<file path="src/rtl/loader_pkg.sv">
// Shared constants and state encodings for the UART bus loader.
// Opcodes, reply bytes and the command/bus-port FSM state sets.
package loader_pkg;

  localparam logic [7:0] OP_WRITE = 8'h57;
  localparam logic [7:0] OP_READ  = 8'h52;
  localparam logic [7:0] OP_PING  = 8'h50;
  localparam logic [7:0] BYTE_ACK = 8'h2E;
  localparam logic [7:0] BYTE_ERR = 8'h3F;

  typedef enum logic [3:0] {
    IDLE,
    ADDR_LO,
    ADDR_HI,
    LEN,
    WDATA,
    WRITE,
    RREQ,
    RWAIT,
    RSEND,
    ACK
  } state_e;

  typedef enum logic [1:0] {
    BP_IDLE,
    BP_WRITE,
    BP_SETTLE,
    BP_WAIT
  } bp_state_e;

endpackage

</file>
<file path="src/rtl/uart_bus_loader_if.sv">
// Bus-side signal bundle between the loader (master) and the memory responder.
interface uart_bus_loader_if;
  logic [15:0] bus_addr;
  logic [7:0]  bus_wr_data;
  logic        bus_wr_en;
  logic        bus_rd_req;
  logic [7:0]  bus_rd_data;
  logic        bus_ready;

  modport master (
    output bus_addr, bus_wr_data, bus_wr_en, bus_rd_req,
    input  bus_rd_data, bus_ready
  );

  modport slave (
    input  bus_addr, bus_wr_data, bus_wr_en, bus_rd_req,
    output bus_rd_data, bus_ready
  );
endinterface

</file>
<file path="src/rtl/bus_port.sv">
// Single-transfer bus handshake: one-cycle write strobe, or a read with
// settle window and bounded wait for bus_ready. Reports done/timeout.
module bus_port
  import loader_pkg::*;
#(
  parameter int unsigned BUS_WAIT_MAX = 255,
  parameter int unsigned READ_SETTLE  = 2
) (
  input  logic              clk_i,
  input  logic              rst_i,
  input  logic              start_wr_i,
  input  logic              start_rd_i,
  input  logic [15:0]       addr_i,
  input  logic [7:0]        wdata_i,
  output logic              done_o,
  output logic              timeout_o,
  output logic [7:0]        rdata_o,
  uart_bus_loader_if.master bus
);

  localparam int unsigned CNT_W = 16;

  bp_state_e        state_q, state_d;
  logic [CNT_W-1:0] cnt_q, cnt_d;
  logic [15:0]      addr_q, addr_d;
  logic [7:0]       wdata_q, wdata_d;

  always_ff @(posedge clk_i) begin
    if (rst_i) begin
      state_q <= BP_IDLE;
      cnt_q   <= '0;
      addr_q  <= '0;
      wdata_q <= '0;
    end else begin
      state_q <= state_d;
      cnt_q   <= cnt_d;
      addr_q  <= addr_d;
      wdata_q <= wdata_d;
    end
  end

  always_comb begin
    state_d   = state_q;
    cnt_d     = cnt_q;
    addr_d    = addr_q;
    wdata_d   = wdata_q;
    done_o    = 1'b0;
    timeout_o = 1'b0;
    rdata_o   = '1;
    unique case (state_q)
      BP_IDLE: begin
        if (start_wr_i) begin
          addr_d  = addr_i;
          wdata_d = wdata_i;
          state_d = BP_WRITE;
        end else if (start_rd_i) begin
          addr_d  = addr_i;
          cnt_d   = '0;
          state_d = (READ_SETTLE == 0) ? BP_WAIT : BP_SETTLE;
        end
      end
      BP_WRITE: begin
        // Strobe cycle completes the write; returning to idle guarantees a gap.
        done_o  = 1'b1;
        state_d = BP_IDLE;
      end
      BP_SETTLE: begin
        if (cnt_q == CNT_W'(READ_SETTLE - 1)) begin
          cnt_d   = '0;
          state_d = BP_WAIT;
        end else begin
          cnt_d = cnt_q + 1'b1;
        end
      end
      BP_WAIT: begin
        if (bus.bus_ready) begin
          done_o  = 1'b1;
          rdata_o = bus.bus_rd_data;
          state_d = BP_IDLE;
        end else if (cnt_q == CNT_W'(BUS_WAIT_MAX - 1)) begin
          done_o    = 1'b1;
          timeout_o = 1'b1;
          state_d   = BP_IDLE;
        end else begin
          cnt_d = cnt_q + 1'b1;
        end
      end
      default: state_d = BP_IDLE;
    endcase
  end

  assign bus.bus_addr    = addr_q;
  assign bus.bus_wr_data = wdata_q;
  assign bus.bus_wr_en   = (state_q == BP_WRITE);
  assign bus.bus_rd_req  = (state_q == BP_SETTLE) || (state_q == BP_WAIT);

endmodule

</file>
<file path="src/rtl/uart_bus_loader.sv">
// UART command loader: decodes W/R/P commands from received bytes, drives
// the bus through bus_port and paces replies into the UART transmitter.
module uart_bus_loader
  import loader_pkg::*;
#(
  parameter int unsigned BUS_WAIT_MAX = 255,
  parameter int unsigned READ_SETTLE  = 2
) (
  input  logic              sys_clk,
  input  logic              reset,
  input  logic [7:0]        rx_data,
  input  logic              rx_valid,
  output logic [7:0]        tx_data,
  output logic              tx_wr_en,
  input  logic              tx_busy,
  output logic              cpu_halt,
  output logic              cmd_error,
  uart_bus_loader_if.master bus
);

  state_e      state_q, state_d;
  logic [15:0] addr_q, addr_d;
  logic [8:0]  len_q, len_d;
  logic        is_rd_q, is_rd_d;
  logic [7:0]  ack_q, ack_d;
  logic [7:0]  rdata_q, rdata_d;
  logic [7:0]  tx_data_q;
  logic        tx_wr_en_q, cmd_error_q, cpu_halt_q;
  logic [1:0]  gap_q;

  logic        start_wr, start_rd, tx_fire, err, tx_ok;
  logic [7:0]  tx_byte;
  logic        bp_done, bp_timeout;
  logic [7:0]  bp_rdata;

  bus_port #(
    .BUS_WAIT_MAX(BUS_WAIT_MAX),
    .READ_SETTLE (READ_SETTLE)
  ) u_bus_port (
    .clk_i     (sys_clk),
    .rst_i     (reset),
    .start_wr_i(start_wr),
    .start_rd_i(start_rd),
    .addr_i    (addr_q),
    .wdata_i   (rx_data),
    .done_o    (bp_done),
    .timeout_o (bp_timeout),
    .rdata_o   (bp_rdata),
    .bus       (bus)
  );

  // gap_q holds off the next pulse for two cycles while tx_busy catches up.
  assign tx_ok = !tx_busy && (gap_q == '0);

  always_comb begin
    state_d  = state_q;
    addr_d   = addr_q;
    len_d    = len_q;
    is_rd_d  = is_rd_q;
    ack_d    = ack_q;
    rdata_d  = rdata_q;
    start_wr = 1'b0;
    start_rd = 1'b0;
    tx_fire  = 1'b0;
    tx_byte  = tx_data_q;
    err      = 1'b0;
    if (rx_valid && (state_q inside {RREQ, RWAIT, RSEND, WRITE, ACK})) err = 1'b1;
    unique case (state_q)
      IDLE: begin
        if (rx_valid) begin
          case (rx_data)
            OP_WRITE: begin is_rd_d = 1'b0; state_d = ADDR_LO; end
            OP_READ:  begin is_rd_d = 1'b1; state_d = ADDR_LO; end
            OP_PING:  begin ack_d = OP_PING; state_d = ACK; end
            default:  begin ack_d = BYTE_ERR; err = 1'b1; state_d = ACK; end
          endcase
        end
      end
      ADDR_LO: if (rx_valid) begin addr_d[7:0] = rx_data; state_d = ADDR_HI; end
      ADDR_HI: if (rx_valid) begin addr_d[15:8] = rx_data; state_d = LEN; end
      LEN: begin
        if (rx_valid) begin
          len_d   = (rx_data == 8'd0) ? 9'd256 : {1'b0, rx_data};
          state_d = is_rd_q ? RREQ : WDATA;
        end
      end
      WDATA: if (rx_valid) begin start_wr = 1'b1; state_d = WRITE; end
      WRITE: begin
        if (bp_done) begin
          addr_d = addr_q + 16'd1;
          len_d  = len_q - 9'd1;
          if (len_q == 9'd1) begin
            ack_d   = BYTE_ACK;
            state_d = ACK;
          end else begin
            state_d = WDATA;
          end
        end
      end
      RREQ: begin start_rd = 1'b1; state_d = RWAIT; end
      RWAIT: begin
        if (bp_done) begin
          rdata_d = bp_rdata;
          if (bp_timeout) err = 1'b1;
          addr_d  = addr_q + 16'd1;
          len_d   = len_q - 9'd1;
          state_d = RSEND;
        end
      end
      RSEND: begin
        if (tx_ok) begin
          tx_fire = 1'b1;
          tx_byte = rdata_q;
          state_d = (len_q == 9'd0) ? IDLE : RREQ;
        end
      end
      ACK: begin
        if (tx_ok) begin
          tx_fire = 1'b1;
          tx_byte = ack_q;
          state_d = IDLE;
        end
      end
      default: state_d = IDLE;
    endcase
  end

  always_ff @(posedge sys_clk) begin
    if (reset) begin
      state_q     <= IDLE;
      addr_q      <= '0;
      len_q       <= '0;
      is_rd_q     <= 1'b0;
      ack_q       <= '0;
      rdata_q     <= '0;
      tx_data_q   <= '0;
      tx_wr_en_q  <= 1'b0;
      cmd_error_q <= 1'b0;
      cpu_halt_q  <= 1'b0;
      gap_q       <= '0;
    end else begin
      state_q     <= state_d;
      addr_q      <= addr_d;
      len_q       <= len_d;
      is_rd_q     <= is_rd_d;
      ack_q       <= ack_d;
      rdata_q     <= rdata_d;
      tx_data_q   <= tx_byte;
      tx_wr_en_q  <= tx_fire;
      cmd_error_q <= err;
      cpu_halt_q  <= (state_d != IDLE);
      if (tx_fire)           gap_q <= 2'd2;
      else if (gap_q != '0)  gap_q <= gap_q - 2'd1;
    end
  end

  assign tx_data   = tx_data_q;
  assign tx_wr_en  = tx_wr_en_q;
  assign cmd_error = cmd_error_q;
  assign cpu_halt  = cpu_halt_q;

endmodule

</file>
<file path="src/flat_wrapper.sv">
// flat-port wrapper written by rule: the top's interface ports become plain ports
module uart_bus_loader_flat import loader_pkg::*;
#(
  parameter int unsigned BUS_WAIT_MAX = 255,
  parameter int unsigned READ_SETTLE  = 2
)
  (sys_clk, reset, rx_data, rx_valid, tx_data, tx_wr_en, tx_busy, cpu_halt, cmd_error, bus_bus_addr, bus_bus_wr_data, bus_bus_wr_en, bus_bus_rd_req, bus_bus_rd_data, bus_bus_ready);
  uart_bus_loader_if bus_i ();
  input  logic sys_clk;
  input  logic reset;
  input  logic [7:0] rx_data;
  input  logic rx_valid;
  output logic [7:0] tx_data;
  output logic tx_wr_en;
  input  logic tx_busy;
  output logic cpu_halt;
  output logic cmd_error;
  output wire logic [$bits(bus_i.bus_addr)-1:0] bus_bus_addr;
  output wire logic [$bits(bus_i.bus_wr_data)-1:0] bus_bus_wr_data;
  output wire logic [$bits(bus_i.bus_wr_en)-1:0] bus_bus_wr_en;
  output wire logic [$bits(bus_i.bus_rd_req)-1:0] bus_bus_rd_req;
  input wire logic [$bits(bus_i.bus_rd_data)-1:0] bus_bus_rd_data;
  input wire logic [$bits(bus_i.bus_ready)-1:0] bus_bus_ready;
  assign bus_bus_addr = bus_i.bus_addr;
  assign bus_bus_wr_data = bus_i.bus_wr_data;
  assign bus_bus_wr_en = bus_i.bus_wr_en;
  assign bus_bus_rd_req = bus_i.bus_rd_req;
  assign bus_i.bus_rd_data = bus_bus_rd_data;
  assign bus_i.bus_ready = bus_bus_ready;
  uart_bus_loader #(.BUS_WAIT_MAX(BUS_WAIT_MAX), .READ_SETTLE(READ_SETTLE)) u_core (.sys_clk(sys_clk), .reset(reset), .rx_data(rx_data), .rx_valid(rx_valid), .tx_data(tx_data), .tx_wr_en(tx_wr_en), .tx_busy(tx_busy), .cpu_halt(cpu_halt), .cmd_error(cmd_error), .bus(bus_i));
endmodule
</file>
<file path="config.mk">
export PLATFORM = asap7
export DESIGN_NAME = uart_bus_loader_flat
export DESIGN_NICKNAME = d
export VERILOG_FILES = /design/src/rtl/loader_pkg.sv /design/src/rtl/uart_bus_loader_if.sv /design/src/rtl/bus_port.sv /design/src/rtl/uart_bus_loader.sv /design/src/flat_wrapper.sv
export SDC_FILE = /design/constraint.sdc
export NUM_CORES = 1
export LEC_CHECK = 0
export BUFFER_PORTS_ARGS = -buffer_cell BUFx2_ASAP7_75t_R
export CAP_MARGIN = 25
export CELL_PAD_IN_SITES_DETAIL_PLACEMENT = 1
export CELL_PAD_IN_SITES_GLOBAL_PLACEMENT = 2
export CORE_MARGIN = 1.2
export CORE_UTILIZATION = 35
export CORNER = TC
export CTS_CLUSTER_SIZE = 8
export DETAILED_ROUTE_END_ITERATION = 8
export PLACE_DENSITY_LB_ADDON = 0.1
export REMOVE_ABC_BUFFERS = 1
export SYNTH_ARGS = -nofsm -noshare
export SYNTH_HDL_FRONTEND = slang
export SYNTH_HIERARCHICAL = 1
export SYNTH_MINIMUM_KEEP_SIZE = 0
export SYNTH_SLANG_ARGS = --single-unit
</file>
<file path="constraint.sdc">
# times in ps, capacitances in fF
create_clock -name sys_clk -period 746 [get_ports sys_clk]
set_input_delay 149.2 -clock sys_clk [delete_from_list [all_inputs] [get_ports sys_clk]]
set_output_delay 149.2 -clock sys_clk [all_outputs]
set_load 5 [all_outputs]
</file>
==> run summary, run 1 <==
Starting Density - 35.61%
compound-cell area share of the yosys netlist - 31.08%
Peak supply drop - 1.045 mV
Post-Route Skew - 5.690 ps
Final setup viols - 0
CP max FO - 16
setup_tns - 0 ps
Top Layer Used - M5
RSZ-0062 raised after global routing - no
Crit path required time - 803 ps
FP Rows - 56
top_reg_cell synth - DFFHQNx1
Worst R2R Setup Slack - 260 ps
most frequent cells in the layout - DFFHQNx1, INVx1, AO21x1, BUFx2, NAND2x1
Hold Buf Count CTS - 0
DPL Wire Length - 1405 um
Clk pwr share - 31.9%
Mapped Area - 82.29 um2
# IOs - 58
Syn Inst Count - 675
chip height - 17.73 um
DIE AREA - 314.5 um2
Slowest-stage cell, CP - DFFHQNx1
fraction of layout cells with a size suffix above 1 - 29.72%
simple logic cell fraction of the synthesized area - 25.37%
CP startpoint kind - flop
routed wire length - 2003 um
# diodes - 0
worst-margin pin slew - 207.7 ps
Worst-path clk slew - 33 ps
DRT Pass-1 Iters - 3
Leak - 83.89 nW
Worst Setup Path Type - flop to flop
Sw Share - 29.87%
worst path cell trace - AND4x1 -> AND5x2 -> AO21x1 -> AND2x2 -> AND4x1 -> NAND2x1 -> NAND2x1 -> OA211x2
M4 wire len - 79 um
Die X - 17.73 um
number of global-route vias before repair - 5943
Yosys Warn Count - 34
P_sw - 86.46 uW
sequential share of power - 55.5%
Bufs and invs on worst path - 0
IO Port Bufs - 57
CP endpoint kind - flop
RD Place Congestion - 0.5410
routed len/inst - 2.437 um
MaxCap Viol Count - 0
WL M2 - 886 um
Initial DRC Count - 172
min cycle time layout - 485.9 ps
Max stage delay on crit path - 83 ps
Nets - 726
Max Buffers Root-to-Sink - 2
Synth async-reset ratio - 0%
Synth cell types - 36
gr usage total - 7.618%
first-pass GRT wire length - 3132 um
setup repair bufs after CTS - 0
CTS buffer count - 9
vias per cell - 7.543
ANT nets after route - 0
power per cell area - 3263 mW/mm2
Remaining DRCs - 0
via count - 6200
FF+latch count, synth - 97
final hold vios - 0
outcome - complete, no violations
post-synthesis xor/xnor area fraction - 0%
Layout area overhead - 7.795%
Clock Sinks - 97
CTS tree - done
Comb pwr share - 12.6%
Rel. slew slack - 35.10%
syn_area_per_cell - 0.1219 um2
Final Total Pwr - 289.5 uW
root buf cell - BUFx4
commonest non-fill, non-tap cell in the layout - DFFHQNx1
P_int - 202.9 uW
core box area - 231.1 um2
M3 WL - 989 um
Final Hold Slack - 50.52 ps
CP top delay family - simple AND/OR/NAND/NOR gates
CTS H-Tree Depth - 3
pin count of the biggest net entering global routing - 33
Seq/Total Area, Yosys - 34.37%
final critical-path share of the clock period - 65.13%
post-route cell area - 88.70 um2
Worst EP arrival - 543 ps
fmax - 2058 MHz
Post-DP Area - 86.58 um2
final slew viol count - 0
adder-cell share of the synthesized area - 0%
Post-CTS Resized - 0
HP Class - flop to flop
clock latency at the later pin of the worst-skew pair - 69 ps
grt total ovfl - 0
largest family of logic cells by synthesized area - compound AO/OA/AOI/OAI gates
## synth_stat cells, drive strengths merged (4+ instances only)
master | instances | area [um2]
OA211 | 51 | 5.949
OR5 | 5 | 0.5832
BUF | 41 | 3.397
AOI21 | 23 | 2.683
NOR2 | 21 | 1.837
AO32 | 4 | 0.4666
AOI221 | 5 | 1.021
AND4 | 14 | 1.429
DFFHQN | 97 | 28.29
NOR3 | 6 | 0.9623
OA31 | 4 | 0.8748
OAI21 | 16 | 1.866
OAI22 | 5 | 0.7290
INV | 95 | 4.155
NAND2 | 55 | 4.811
OR2 | 17 | 1.487
AND3 | 23 | 2.027
AND5 | 6 | 0.8748
AO221 | 13 | 1.910
OA21 | 28 | 2.858
AND2 | 22 | 1.925
AO21 | 61 | 5.336
OR4 | 15 | 1.589
OR3 | 38 | 3.353
## power by group through the flow
stage	Combinational [mW]	Sequential (mW)	Clock, mW
3_5_place_dp	0.0366	0.168	0
5_1_grt	0.0383	0.161	0.0989
6_report	0.0365	0.161	0.0924
2_1_floorplan	0.0257	0.167	0
4_1_cts	0.0367	0.161	0.0948
3_3_place_gp	0.0365	0.168	0
## state kept, by name, summed over array words and instances (netlist names)
name	cells
u_core/addr_q	16
u_core/ack_q	4
u_core/u_bus_port/state_q	2
u_core/gap_q	2
u_core/u_bus_port/bus.bus_wr_data	8
u_core/tx_wr_en	1
u_core/cmd_error	1
u_core/len_q	9
u_core/cpu_halt	1
u_core/u_bus_port/bus.bus_addr	16
u_core/tx_data	8
u_core/rdata_q	8
u_core/state_q	4
u_core/u_bus_port/cnt_q	16
u_core/is_rd_q	1
## cell type report
type                    instances  area [um2]
well taps                     112       3.266
inverters                      95       4.155
flip-flops and latches         97       28.29
clock inverters                 6       1.006
multi-input cells             442       46.45
clock buffers                  10       1.123
repair buffers                 60       4.418
fillers                      1406       142.4
## kinds of logic (layout without fill, tap and decap cells)
family	count (synthesis)	after routing
buf+inv	136	171
flops	97	97
compound gates	220	220
simple gates	222	222
## metal layers
metal / up-vias / GRT usage (%)
M1: 2447 / -
M2: 3495 / 18.05
M3: 211 / 15.42
M4: 47 / 1.435
M5: 0 / 1.944
M6: 0 / 0
M7: - / 0
## metrics by stage
stage / utilization (%) / setup WS [ps] / instances
global placement: 37.47 / 252.6 / 806
finish: 38.39 / 260.1 / 822
floorplan: - / 289.3 / 634
CTS: 38.39 / 262.2 / 822
detailed placement: 37.47 / 238.1 / 806
global route: 38.39 / 241.0 / 822
## final timing paths
check / startpoint / cells after the start / end
worst min register to register: u_core/tx_data[2] / 1 / u_core/tx_data[2]
worst max-delay path: u_core/u_bus_port/cnt_q[14] / 8 / u_core/rdata_q[3]
worst max register to register: u_core/u_bus_port/cnt_q[14] / 8 / u_core/rdata_q[3]
worst min-delay path: u_core/tx_data[2] / 1 / u_core/tx_data[2]
Power figures use the tool's default switching activity.
==> inputs of run 2 (changes only) <==
==> constraint.sdc (replaced) <==
# times in ps, capacitances in fF
create_clock -name sys_clk -period 475 [get_ports sys_clk]
set_input_delay 95 -clock sys_clk [delete_from_list [all_inputs] [get_ports sys_clk]]
set_output_delay 95 -clock sys_clk [all_outputs]
set_load 5 [all_outputs]
==> run summary, run 2 (synthesis results as in run 1) <==
outcome - complete, no violations
Worst EP arrival - 495 ps
Worst-path clk slew - 32 ps
Final Hold Slack - 50.18 ps
CP startpoint kind - flop
HP Class - flop to flop
worst reg-to-reg path cell count - 8
CTS buffer count - 9
chip height - 17.73 um
register area - 28.29 um2
via count - 6250
routed wire length - 1995 um
CTS H-Tree Depth - 3
DRT Pass-1 Iters - 4
number of global-route vias before repair - 6179
hold depth - 1
fmax - 2326 MHz
final hold vios - 0
# diodes - 0
Leak - 86.25 nW
setup repair bufs after CTS - 0
placed cell count - 815
RSZ-0062 raised after global routing - no
P_int - 341.0 uW
Final setup viols - 0
Initial DRC Count - 179
# IOs - 58
core box area - 231.1 um2
min cycle time layout - 429.9 ps
final critical-path share of the clock period - 90.51%
MaxCap Viol Count - 0
pin count of the biggest net entering global routing - 33
FP Rows - 56
sequential share of power - 52.4%
setup_tns - 0 ps
CP endpoint kind - flop
Post-Route Skew - 5.412 ps
first-pass GRT wire length - 3166 um
grt total ovfl - 0
power per cell area - 5313 mW/mm2
Hold Buf Count CTS - 0
Nets - 735
Remaining DRCs - 0
worst-margin pin slew - 147.5 ps
Rel. slew slack - 53.91%
IO Port Bufs - 57
Comb pwr share - 12.5%
DIE AREA - 314.5 um2
Max Buffers Root-to-Sink - 2
DPL Wire Length - 1417 um
Fillers - 1438
Multi-input gate area - 46.45 um2
Layout area overhead - 9.230%
root buf cell - BUFx4
Finished Layout Cells - 831
gr usage total - 7.627%
Crit path required time - 540 ps
RD Place Congestion - 0.5360
routed len/inst - 2.401 um
vias per cell - 7.521
Peak supply drop - 1.508 mV
fraction of layout cells with a size suffix above 1 - 30.60%
Worst Setup Path Type - flop to flop
CP max FO - 10
clock latency at the later pin of the worst-skew pair - 69 ps
commonest non-fill, non-tap cell in the layout - DFFHQNx1
Clock Sinks - 97
Sw Share - 28.57%
most frequent cells in the layout - DFFHQNx1, INVx1, AO21x1, BUFx2, NAND2x1
Die X - 17.73 um
Starting Density - 35.61%
final slew viol count - 0
Clk pwr share - 35.1%
ANT nets after route - 0
P_sw - 136.4 uW
Post-CTS Resized - 0
CTS tree - done
run 2: cell types whose count changed in the layout (fill, tap and decap cells not counted):
cell    previous run  this run
INVx5              0         1
BUFx3              3        12
BUFx2             57        58
BUFx24             0         1
INVx3              3         0
run 2: power groups by stage:
stage	clock network (mW)	logic [mW]	registers, mW
after floorplan	0	0.0404	0.262
after global placement	0	0.0595	0.261
after detailed placement	0	0.0598	0.261
after CTS	0.171	0.0601	0.250
after global routing	0.178	0.0629	0.251
final	0.167	0.0597	0.250
run 2: layer usage:
layer / track usage (%) / vias to the layer above / wire, um
M2: 17.68 / 3539 / 882
M3: 15.89 / 203 / 995
M6: 0 / 0 / 0
M1: - / 2465 / -
M5: 2.033 / 0 / 48
M4: 1.227 / 43 / 69
M7: 0 / - / 0
run 2: path summary, 6_finish.rpt:
path,startpoint,endpoint,slack (ps)
worst max register to register,u_core/u_bus_port/cnt_q[14],u_core/addr_q[15],45
worst min-delay path,u_core/tx_data[1],u_core/tx_data[1],50
worst min register to register,u_core/tx_data[1],u_core/tx_data[1],50
worst max-delay path,u_core/u_bus_port/cnt_q[14],u_core/addr_q[15],45
run 2: worst max-delay path, cell delays in order (launching register included):
cell      delay [ps]
DFFHQNx1          81
AND4x1            38
AND5x2            50
AO21x1            25
AND2x2            25
AND4x1            72
AOI21x1           55
OR3x1             40
OA211x2           35
run 2: final cells by class:
type	instances	area share, %
Tap cell	112	3.633
Clock inverter	4	0.9895
Timing Repair Buffer	69	5.791
Clock buffer	12	1.817
Multi-Input combinational cell	442	51.68
Inverter	95	4.623
Sequential cell	97	31.47
run 2: stage by stage:
stage                     power (mW)  util [%]  cell area [um2]  setup WS [ps]
final                         0.4775     38.90            89.89          45.09
after global routing          0.4916     38.90            89.89          33.81
after CTS                     0.4817     38.90            89.89          50.43
after detailed placement      0.3212     37.81            87.36          54.71
after global placement        0.3210     37.81            87.36          59.30
after floorplan               0.3023         -            78.89          48.66
==> inputs of run 3 (changes only) <==
--- a/config.mk
+++ b/config.mk
@@ -10,8 +10,9 @@
 export CELL_PAD_IN_SITES_DETAIL_PLACEMENT = 1
 export CELL_PAD_IN_SITES_GLOBAL_PLACEMENT = 2
 export CORE_MARGIN = 1.2
-export CORE_UTILIZATION = 35
+export CORE_UTILIZATION = 39
 export CORNER = TC
+export CTS_BUF_LIST = BUFx16f_ASAP7_75t_R
 export CTS_CLUSTER_SIZE = 8
 export DETAILED_ROUTE_END_ITERATION = 8
 export PLACE_DENSITY_LB_ADDON = 0.1
==> run summary, run 3 (synthesis results as in run 1) <==
Remaining DRCs - 0
gr usage total - 8.265%
CTS tree - done
HP Class - flop to flop
Hold Crit Start - u_core/tx_data[3]
Post-Route Skew - 4.785 ps
fmax - 2370 MHz
Max Buffers Root-to-Sink - 2
ANT nets after route - 0
Initial DRC Count - 179
CTS H-Tree Depth - 3
CP top delay family - simple AND/OR/NAND/NOR gates
worst-margin pin slew - 177.3 ps
Setup Slack @ Placement - 56.74 ps
Top Layer Used - M5
first-pass GRT wire length - 3066 um
chip height - 16.93 um
Final Hold Slack - 51.16 ps
CP startpoint kind - flop
WL M2 - 822 um
root buf cell - BUFx16f
Hold Buf Count CTS - 0
cell mode on critical path - AND4x1
Clock Sinks - 97
outcome - complete, no violations
Starting Density - 39.74%
number of global-route vias before repair - 5995
M3 WL - 977 um
Max stage delay on crit path - 75 ps
IO Port Bufs - 57
Slowest-stage cell, CP - DFFHQNx1
final critical-path share of the clock period - 88.82%
core box area - 207.1 um2
Final Total Pwr - 567.9 uW
CP startpoint - u_core/u_bus_port/cnt_q[14]
CTS buffer count - 9
DIE AREA - 286.5 um2
MaxCap Viol Count - 0
Leak - 89.35 nW
via count - 6238
RR Startpoint - u_core/u_bus_port/cnt_q[14]
M4 wire len - 97 um
FP Rows - 53
grt total ovfl - 0
RSZ-0062 raised after global routing - no
Final setup viols - 0
setup repair bufs after CTS - 0
final worst slack - 53.12 ps
CP endpoint kind - flop
CP max FO - 10
Fillers - 1336
Worst-path clk slew - 13 ps
routed wire length - 1937 um
RD Place Congestion - 0.5635
Multi-input gate area - 46.45 um2
power per cell area - 6227 mW/mm2
worst path cell trace - AND4x1 -> AND5x2 -> AO21x1 -> AND2x2 -> AND4x1 -> AOI21x1 -> OR3x1 -> OA211x2
DRT Pass-1 Iters - 4
DPL Wire Length - 1397 um
setup_tns - 0 ps
final slew viol count - 0
Nets - 737
Rel. slew slack - 44.59%
Peak supply drop - 2.248 mV
fraction of layout cells with a size suffix above 1 - 30.69%
final hold vios - 0
routed len/inst - 2.345 um
commonest non-fill, non-tap cell in the layout - DFFHQNx1
Post-CTS Resized - 0
most frequent cells in the layout - DFFHQNx1, INVx1, AO21x1, BUFx2, NAND2x1
clock latency at the later pin of the worst-skew pair - 50 ps
# IOs - 58
pin count of the biggest net entering global routing - 33
vias per cell - 7.552
Layout area overhead - 10.84%
Bufs and invs on worst path - 0
# diodes - 0
Crit path required time - 516 ps
register area - 28.29 um2
min cycle time layout - 421.9 ps
Die X - 16.93 um
Worst Setup Path Type - flop to flop
Worst EP arrival - 463 ps
-- run 3: changes by cell type in the layout (fill, tap and decap cells not counted) --
cell,previous run,this run
BUFx24,1,0
BUFx10,1,0
BUFx4,9,0
INVx6,1,0
CKINVDCx6p67,1,0
BUFx2,58,57
BUFx3,12,14
BUFx16f,0,10
INVx3,0,3
-- run 3: cell type report --
cell class / count / share of cell area (%)
flip-flops and latches: 97 / 31.01
well taps: 106 / 3.389
repair buffers: 71 / 5.898
multi-input cells: 442 / 50.93
clock inverters: 5 / 0.7033
clock buffers: 10 / 3.517
inverters: 95 / 4.556
-- run 3: power by group --
part | internal [mW] | total [mW] | switching (mW)
logic | 0.0225 | 0.0601 | 0.0375
registers | 0.250 | 0.254 | 0.00385
clock network | 0.150 | 0.253 | 0.104
total | 0.423 | 0.568 | 0.145
-- run 3: final timing paths --
check                       to  slack, ps  cells past startpoint
max reg2reg  u_core/addr_q[15]         53                      8
max          u_core/addr_q[15]         53                      8
min reg2reg  u_core/tx_data[3]         51                      1
min          u_core/tx_data[3]         51                      1
-- run 3: worst register-to-register path, stage by stage, from the launching register on --
cell,delay (ps)
DFFHQNx1,75
AND4x1,39
AND5x2,50
AO21x1,25
AND2x2,25
AND4x1,69
AOI21x1,56
OR3x1,42
OA211x2,35
-- run 3: metal layers --
metal  track usage (%)  vias to the layer above
M7                   0                        -
M6                   0                        0
M5               2.034                        0
M4               1.480                       37
M3               17.30                      245
M2               19.10                     3488
M1                   -                     2468
-- run 3: through the flow --
stage | instances | area, um2 | util, %
CTS | 826 | 91.21 | 44.04
finish | 826 | 91.21 | 44.04
detailed placement | 811 | 87.36 | 42.19
global route | 826 | 91.21 | 44.04
global placement | 811 | 87.36 | 42.19
floorplan | 634 | 78.89 | -
